### src/rtl/kronos_counter_ctrl_if.sv
// CSR read/write port of the machine counter bank.
// The CSR unit drives the request side; the counter controller answers with ack/err/data.
interface kronos_counter_ctrl_if;
  logic        csr_req;
  logic        csr_we;
  logic [2:0]  csr_sel;
  logic        csr_hi;
  logic [31:0] csr_wr_data;
  logic [31:0] csr_rd_data;
  logic        csr_ack;
  logic        csr_err;

  modport master (
    output csr_req, csr_we, csr_sel, csr_hi, csr_wr_data,
    input  csr_rd_data, csr_ack, csr_err
  );

  modport slave (
    input  csr_req, csr_we, csr_sel, csr_hi, csr_wr_data,
    output csr_rd_data, csr_ack, csr_err
  );
endinterface

### src/rtl/kronos_counter_ctrl.sv
// Machine counter bank: split 32-bit halves with a one-cycle staggered carry.
// Reads fold the pending carry in; CSR writes take priority over event increments.
module kronos_counter_ctrl #(
  parameter int NUM_CNT = 2
) (
  input  logic                 clk,
  input  logic                 rst,
  input  logic [NUM_CNT-1:0]   cnt_incr,
  input  logic [NUM_CNT-1:0]   cnt_inhibit,
  kronos_counter_ctrl_if.slave csr_if,
  output logic [NUM_CNT-1:0]   cnt_ovf
);

  typedef enum logic {IDLE, ACK} state_e;

  state_e                    state_q, state_d;
  logic [NUM_CNT-1:0][31:0]  low_q, low_d;
  logic [NUM_CNT-1:0][31:0]  high_q, high_d;
  logic [NUM_CNT-1:0]        carry_q, carry_d;
  logic [NUM_CNT-1:0]        ovf_q, ovf_d;
  logic [31:0]               rd_data_q, rd_data_d;
  logic                      err_q, err_d;
  logic                      acc;
  logic                      sel_ok;
  logic [31:0]               rd_mux;

  // Only IDLE samples a request, so accesses are spaced at least two cycles apart.
  always_comb begin
    state_d = state_q;
    acc     = 1'b0;
    case (state_q)
      IDLE: if (csr_if.csr_req) begin
        acc     = 1'b1;
        state_d = ACK;
      end
      ACK:     state_d = IDLE;
      default: state_d = IDLE;
    endcase
  end

  assign sel_ok = int'({29'd0, csr_if.csr_sel}) < NUM_CNT;

  // High-half reads include the not-yet-applied carry so software sees a coherent value.
  always_comb begin
    rd_mux = 32'd0;
    for (int i = 0; i < NUM_CNT; i++) begin
      if (csr_if.csr_sel == i[2:0])
        rd_mux = csr_if.csr_hi ? high_q[i] + {31'd0, carry_q[i]} : low_q[i];
    end
  end

  always_comb begin
    rd_data_d = rd_data_q;
    if (acc && !csr_if.csr_we) rd_data_d = rd_mux;
    err_d = acc && !sel_ok;
  end

  always_comb begin
    low_d   = low_q;
    high_d  = high_q;
    carry_d = '0;
    ovf_d   = '0;
    for (int i = 0; i < NUM_CNT; i++) begin
      if (acc && csr_if.csr_we && !csr_if.csr_hi && csr_if.csr_sel == i[2:0]) begin
        low_d[i] = csr_if.csr_wr_data;
      end else if (cnt_incr[i] && !cnt_inhibit[i]) begin
        low_d[i]   = low_q[i] + 32'd1;
        carry_d[i] = &low_q[i];
      end
      // A high-half write overrides a pending carry, including its overflow pulse.
      if (acc && csr_if.csr_we && csr_if.csr_hi && csr_if.csr_sel == i[2:0]) begin
        high_d[i] = csr_if.csr_wr_data;
      end else if (carry_q[i]) begin
        high_d[i] = high_q[i] + 32'd1;
        ovf_d[i]  = &high_q[i];
      end
    end
  end

  always_ff @(posedge clk or posedge rst) begin
    if (rst) begin
      state_q   <= IDLE;
      low_q     <= '0;
      high_q    <= '0;
      carry_q   <= '0;
      ovf_q     <= '0;
      rd_data_q <= 32'd0;
      err_q     <= 1'b0;
    end else begin
      state_q   <= state_d;
      low_q     <= low_d;
      high_q    <= high_d;
      carry_q   <= carry_d;
      ovf_q     <= ovf_d;
      rd_data_q <= rd_data_d;
      err_q     <= err_d;
    end
  end

  assign csr_if.csr_ack     = (state_q == ACK);
  assign csr_if.csr_err     = err_q;
  assign csr_if.csr_rd_data = rd_data_q;
  assign cnt_ovf            = ovf_q;

endmodule

### src/flat_wrapper.sv
// flat-port wrapper written by rule: the top's interface ports become plain ports
module kronos_counter_ctrl_flat 
#(
  parameter int NUM_CNT = 2
)
  (clk, rst, cnt_incr, cnt_inhibit, cnt_ovf, csr_if_csr_req, csr_if_csr_we, csr_if_csr_sel, csr_if_csr_hi, csr_if_csr_wr_data, csr_if_csr_rd_data, csr_if_csr_ack, csr_if_csr_err);
  kronos_counter_ctrl_if csr_if_i ();
  input  logic clk;
  input  logic rst;
  input  logic [NUM_CNT-1:0] cnt_incr;
  input  logic [NUM_CNT-1:0] cnt_inhibit;
  output logic [NUM_CNT-1:0] cnt_ovf;
  input wire logic [$bits(csr_if_i.csr_req)-1:0] csr_if_csr_req;
  input wire logic [$bits(csr_if_i.csr_we)-1:0] csr_if_csr_we;
  input wire logic [$bits(csr_if_i.csr_sel)-1:0] csr_if_csr_sel;
  input wire logic [$bits(csr_if_i.csr_hi)-1:0] csr_if_csr_hi;
  input wire logic [$bits(csr_if_i.csr_wr_data)-1:0] csr_if_csr_wr_data;
  output wire logic [$bits(csr_if_i.csr_rd_data)-1:0] csr_if_csr_rd_data;
  output wire logic [$bits(csr_if_i.csr_ack)-1:0] csr_if_csr_ack;
  output wire logic [$bits(csr_if_i.csr_err)-1:0] csr_if_csr_err;
  assign csr_if_i.csr_req = csr_if_csr_req;
  assign csr_if_i.csr_we = csr_if_csr_we;
  assign csr_if_i.csr_sel = csr_if_csr_sel;
  assign csr_if_i.csr_hi = csr_if_csr_hi;
  assign csr_if_i.csr_wr_data = csr_if_csr_wr_data;
  assign csr_if_csr_rd_data = csr_if_i.csr_rd_data;
  assign csr_if_csr_ack = csr_if_i.csr_ack;
  assign csr_if_csr_err = csr_if_i.csr_err;
  kronos_counter_ctrl #(.NUM_CNT(NUM_CNT)) u_core (.clk(clk), .rst(rst), .cnt_incr(cnt_incr), .cnt_inhibit(cnt_inhibit), .csr_if(csr_if_i), .cnt_ovf(cnt_ovf));
endmodule
### config.mk
export PLATFORM = asap7
export DESIGN_NAME = kronos_counter_ctrl_flat
export DESIGN_NICKNAME = d
export VERILOG_FILES = /design/src/rtl/kronos_counter_ctrl_if.sv /design/src/rtl/kronos_counter_ctrl.sv /design/src/flat_wrapper.sv
export SDC_FILE = /design/constraint.sdc
export NUM_CORES = 1
export LEC_CHECK = 0
export BUFFER_PORTS_ARGS = -buffer_cell BUFx3_ASAP7_75t_R
export CORE_MARGIN = 2.5
export CORE_UTILIZATION = 30
export CORNER = WC
export CTS_CLUSTER_DIAMETER = 15
export DETAILED_ROUTE_END_ITERATION = 6
export PLACE_DENSITY_LB_ADDON = 0.12
export REMOVE_ABC_BUFFERS = 1
export SLEW_MARGIN = 10
export SYNTH_ARGS = -nofsm -noshare
export SYNTH_HDL_FRONTEND = slang
export SYNTH_SLANG_ARGS = --single-unit
### constraint.sdc
# times in ps, capacitances in fF
create_clock -name clk -period 970 [get_ports clk]
set_input_delay 194 -clock clk [delete_from_list [all_inputs] [get_ports clk]]
set_output_delay 194 -clock clk [all_outputs]
set_load 1 [all_outputs]
======== Word-level counts from Yosys, hierarchy flattened ========
Cells that the tools add are included.
cells by class
  add/sub/neg operators ................... 6
  $lt $le $gt $ge ......................... 1
  equality and inequality tests ........... 1
  muxes and demuxes ....................... 23
  bitwise operators ....................... 1
  reductions and logical operators ........ 25
operator list
  cell                                                                   count
  32-bit 2-to-1 mux                                                      12
  32-bit by 1-bit adder with 32-bit output (second input constant)       4
  32-bit AND reduction                                                   4
  32-bit by 1-bit adder with 32-bit output                               2
  1-bit logical AND                                                      11
  1-bit 2-to-1 mux                                                       10
  2-bit nonzero test                                                     4
  1-bit logical NOT                                                      5
  3-bit by 1-bit == test with 1-bit output (second input constant)       1
  3-bit logical NOT                                                      1
  3-bit by 2-bit < comparator with 1-bit output (second input constant)  1
  1-bit case mux with 2 select lines                                     1
  1-bit inverter                                                         1
storage, ports and cells
  bits in registers ....................... 166
  input bits .............................. 44
  output and inout bits ................... 36
  logic and storage cells ................. 66

======== Longest topological paths before layout ========
  depth in word-level cells ............... 6
  gate-level depth with buffers ........... 8
  gate-level depth less buffers ........... 6

======== Worst setup path after synthesis ========
No wires, ideal clock.
  path kind ............................... flip-flop to flip-flop
  start ................................... register u_core.low_q[41] (netlist bit)
  end ..................................... register u_core.low_q[53] (netlist bit)
  arrival ................................. 536.2 ps
  slack ................................... 399.1 ps
  stages on the path, launching flop included .. 7
  path buffers ............................ 0
  clock period less this slack ............ 570.9 ps
  cell sequence ........................... DFFASRHQNx1 -> OR5x2 -> OR4x2 -> OR4x2 -> OR5x2 -> XOR2x2 -> AO21x1
between the ends
  longest elaborated chain between the ends .. 3
ends and longest elaborated chain
  what                                      RTL line                   source
  from (decl)                               kronos_counter_ctrl.sv:17  logic [NUM_CNT-1:0][31:0] low_q, low_d;
  from (signal assigned)                    kronos_counter_ctrl.sv:91  low_q <= low_d;
  32-bit by 1-bit adder with 32-bit output  kronos_counter_ctrl.sv:67  low_d[i] = low_q[i] + 32'd1;
  32-bit 2-to-1 mux                         kronos_counter_ctrl.sv:66  end else if (cnt_incr[i] && !cnt_inhibit[i]) begin
  32-bit 2-to-1 mux                         kronos_counter_ctrl.sv:64  if (acc && csr_if.csr_we && !csr_if.csr_hi && csr_if.csr_sel == i[2:0]) begin
No other way between the ends. The select of a mux whose other input is x is not followed.
A chain may end at the register's enable or synchronous reset.

======== Worst setup path in the final report ========
  start ................................... register u_core.low_q[39] (netlist bit)
  end ..................................... register u_core.low_q[53] (netlist bit)
Same word-level chain as after synthesis.

==> flow_summary_export.csv <==
group,metric,value,unit
worst_setup_path,reg2reg_to,"u_core.low_q[53]",
timing,min_period_over_period,0.6717,
timing,max_freq,1535,MHz
cts,clkSinkCount,166,
place,io_buffers,79,
die,ios,80,
layout,design_area,174.5,µm²
global_routing,grt.busiest_layer,"M2",
global_routing,grt_pass1_vias,10130,
layout,antenna_cells,0,
global_routing,grt_usage,0.07633,
global_routing,grt_max_degree,68,
synth,postSynth.asyncResetShare,1.000,
worst_setup_path,reg2reg_slack,318,ps
cts,clockBufferDepth,2,
cts,h-tree-depth,4,
worst_setup_path,r2r-start,"u_core.low_q[39]",
global_routing,grt_pass1_wl,6853,µm
worst_setup_path,worstSetupStartpointType,"register",
worst_hold_path,hold_class,"register to register",
synth,ys_ff_latch,166,
layout,drive_above_1_share,0.3012,
cts,cts_buffers,17,
timing,worst-slew-pin-transition,253.2,ps
worst_setup_path,path_class,"register to register",
place,place_hpwl,3472,µm
die,floorplan.die_area,754.1,µm²
place,post-place-ws,257.8,ps
cts,cts-root-buf,"BUFx8",
die,num_rows,82,
synth,yosys-top-cells-area,"DFFASRHQNx1 42%, AO21x1 9.1%, XOR2x2 6.6%",
worst_setup_path,crit_required,1055,ps
global_routing,m3_usage,0.1500,
global_routing,grt_util_m2,0.1751,
global_routing,grt-ovfl-total,0,
routing,drt-total-wl,4857,µm
cts,tritoncts,"built",
die,fp.dieH,27.46,µm
routing,vias,11900,
power_and_ir_drop,p_per_area,3244,nW/µm²
cts,path_clk_slew,20,ps
worst_setup_path,worstSetupEndpoint,"u_core.low_q[53]",
cts,cts_hold_buf,0,
worst_setup_path,critPathLaunch,"u_core.low_q[39]",
routing,drc,0,
die,fp.dieW,27.46,µm
routing,drtIter0Drc,307,
timing,finClkSkew,11.60,ps
timing,setup_tns,0,ps
routing,ant_nets,0,
synth,synth.top_cell.area_share,0.4158,
worst_setup_path,crit_path_end_kind,"register",
synth,yosysSeqAreaShare,0.4158,
synth,synthCells,1068,
synth,yosysMostFrequentCell,"DFFASRHQNx1",
synth,synthFlopType,"DFFASRHQNx1",
synth,yosys-top-cells-count,"166 x DFFASRHQNx1, 158 x AO21x1, 83 x OR3x1",
cts,post-cts-setup-buffers,0,
synth,syn_avg_cell_area,0.1417,µm²
worst_setup_path,reg2regPathDepth,6,
timing,min_period,651.6,ps
routing,drt-vias-per-instance,8.137,
synth,yosys_warnings,1,
synth,synth_area,151.4,µm²
timing,finalHoldViolations,0,
place,place_congestion,0.6089,
cts,cts.repair.resized,0,
routing,wire_per_inst,3.322,µm
power_and_ir_drop,p_leak,1.744,µW
timing,max_slew_margin,0.2088,
timing,fin_ws,318.4,ps
synth,yosys.area.top_type,"DFFASRHQNx1",
die,initial_core_util,0.3051,
timing,final_max_slew_viol_count,0,
synth,yosysUniqueCellTypes,36,
power_and_ir_drop,irDropWorstVdd,0.001111,V
cts,clock_latency,122,ps
layout,nets,1332,
layout,syn_to_final_growth,15.28,%
place,placed_cell_area,167.4,µm²
timing,setup_viol,0,
worst_setup_path,critPathArrivalTime,736,ps
worst_setup_path,crit_path_max_fanout,13,
run_status,status,"finished clean",
global_routing,m4_usage,0.02457,
die,core_area,496.2,µm²
routing,firstDrtPassIters,6,
timing,rsz0062_at_grt,"no",
run,max-cap-violations,0,
-- registers in the layout, summed over array words and instances, names as in the netlist --
| name | cells |
|---|---|
| u_core.carry_q | 2 |
| u_core.cnt_ovf | 2 |
| u_core.csr_if.csr_ack | 1 |
| u_core.csr_if.csr_err | 1 |
| u_core.csr_if.csr_rd_data | 32 |
| u_core.high_q | 64 |
| u_core.low_q | 64 |
-- through the flow --
| step | hold slack (ps) | cells | total power (µW) | utilization |
|---|---|---|---|---|
| 5_1_grt | 89.15 | 1462 | 585.1 | 0.3517 |
| 3_5_place_dp | 85.17 | 1433 | 381.9 | 0.3374 |
| 2_1_floorplan | 79.63 | 1171 | 345.0 | - |
| 3_3_place_gp | 84.13 | 1433 | 381.5 | 0.3374 |
| 4_1_cts | 86.17 | 1462 | 567.6 | 0.3517 |
| 6_report | 85.59 | 1462 | 566.0 | 0.3517 |
-- worst min path at each step --
| stage | startpoint | endpoint | depth (start not counted) |
|---|---|---|---|
| 6_report | u_core.csr_if.csr_rd_data[7] | u_core.csr_if.csr_rd_data[7] | 1 |
| 5_1_grt | u_core.csr_if.csr_rd_data[7] | u_core.csr_if.csr_rd_data[7] | 1 |
| 4_1_cts | u_core.csr_if.csr_rd_data[7] | u_core.csr_if.csr_rd_data[7] | 1 |
| 3_5_place_dp | u_core.csr_if.csr_rd_data[7] | u_core.csr_if.csr_rd_data[7] | 1 |
| 3_3_place_gp | u_core.csr_if.csr_rd_data[7] | u_core.csr_if.csr_rd_data[7] | 1 |
| 2_1_floorplan | u_core.csr_if.csr_rd_data[7] | u_core.csr_if.csr_rd_data[7] | 1 |
-- where the power goes --
group	internal, µW	switching (µW)	leakage (µW)	total, µW
sequential	183	44.7	0.384	229
clock	119	66.9	0.150	186
combinational	88.1	62.4	1.21	152
total	390	174	1.74	566
-- layout make-up --
cell class	count	area, µm²
flip-flops and latches	166	62.93
clock inverters	1	0.07290
repair buffers	98	8.573
inverters	68	3.033
clock buffers	28	7.013
well taps	164	4.782
tie cells	166	7.261
multi-input cells	771	80.82
fillers	2429	321.7
-- routing by layer --
metal	vias to the layer above	wire [µm]
M1	4058	-
M2	7126	2006
M3	627	2327
M4	81	372
M5	4	145
M6	0	5
M7	-	0
-- cell usage in the layout, fill, tap and decap left out, types with 3 or more instances in the layout --
master,Yosys,routed
OAI21x1,36,36
XNOR2x2,20,20
INVx1,68,66
OR3x1,83,83
AO221x1,21,21
OR2x2,34,34
BUFx16f,0,16
NOR2x1,33,33
OA31x2,3,3
TIEHIx1,1,166
AND2x2,76,76
XOR2x2,62,62
OR4x1,46,46
AO32x1,3,3
AO21x1,158,158
BUFx8,0,6
AO22x1,6,6
NAND2x1,24,24
OAI22x1,13,13
OR5x1,11,11
BUFx10,0,3
BUFx3,0,82
OA22x2,5,5
OA21x2,33,33
DFFASRHQNx1,166,166
OR4x2,4,4
AND3x1,65,65
BUFx2,61,15
OA211x2,19,19
-- worst max-delay path: stages (launching register included) --
cell	delay (ps)
DFFASRHQNx1	124
OR5x2	101
OR4x2	94
OR4x2	112
OR5x2	96
XOR2x2	53
AO21x1	27
-- logic make-up (layout without fill, tap and decap cells) --
logic type,Yosys count,count (layout),share of synthesized area
AO/OA/AOI/OAI,307,307,0.2167
flip-flops,166,166,0.4158
AND/OR/NAND/NOR,381,381,0.2292
other,1,166,0.0002890
buffers and inverters,130,195,0.05000
XOR/XNOR,83,83,0.08805
(Power assumes the default switching activity.)
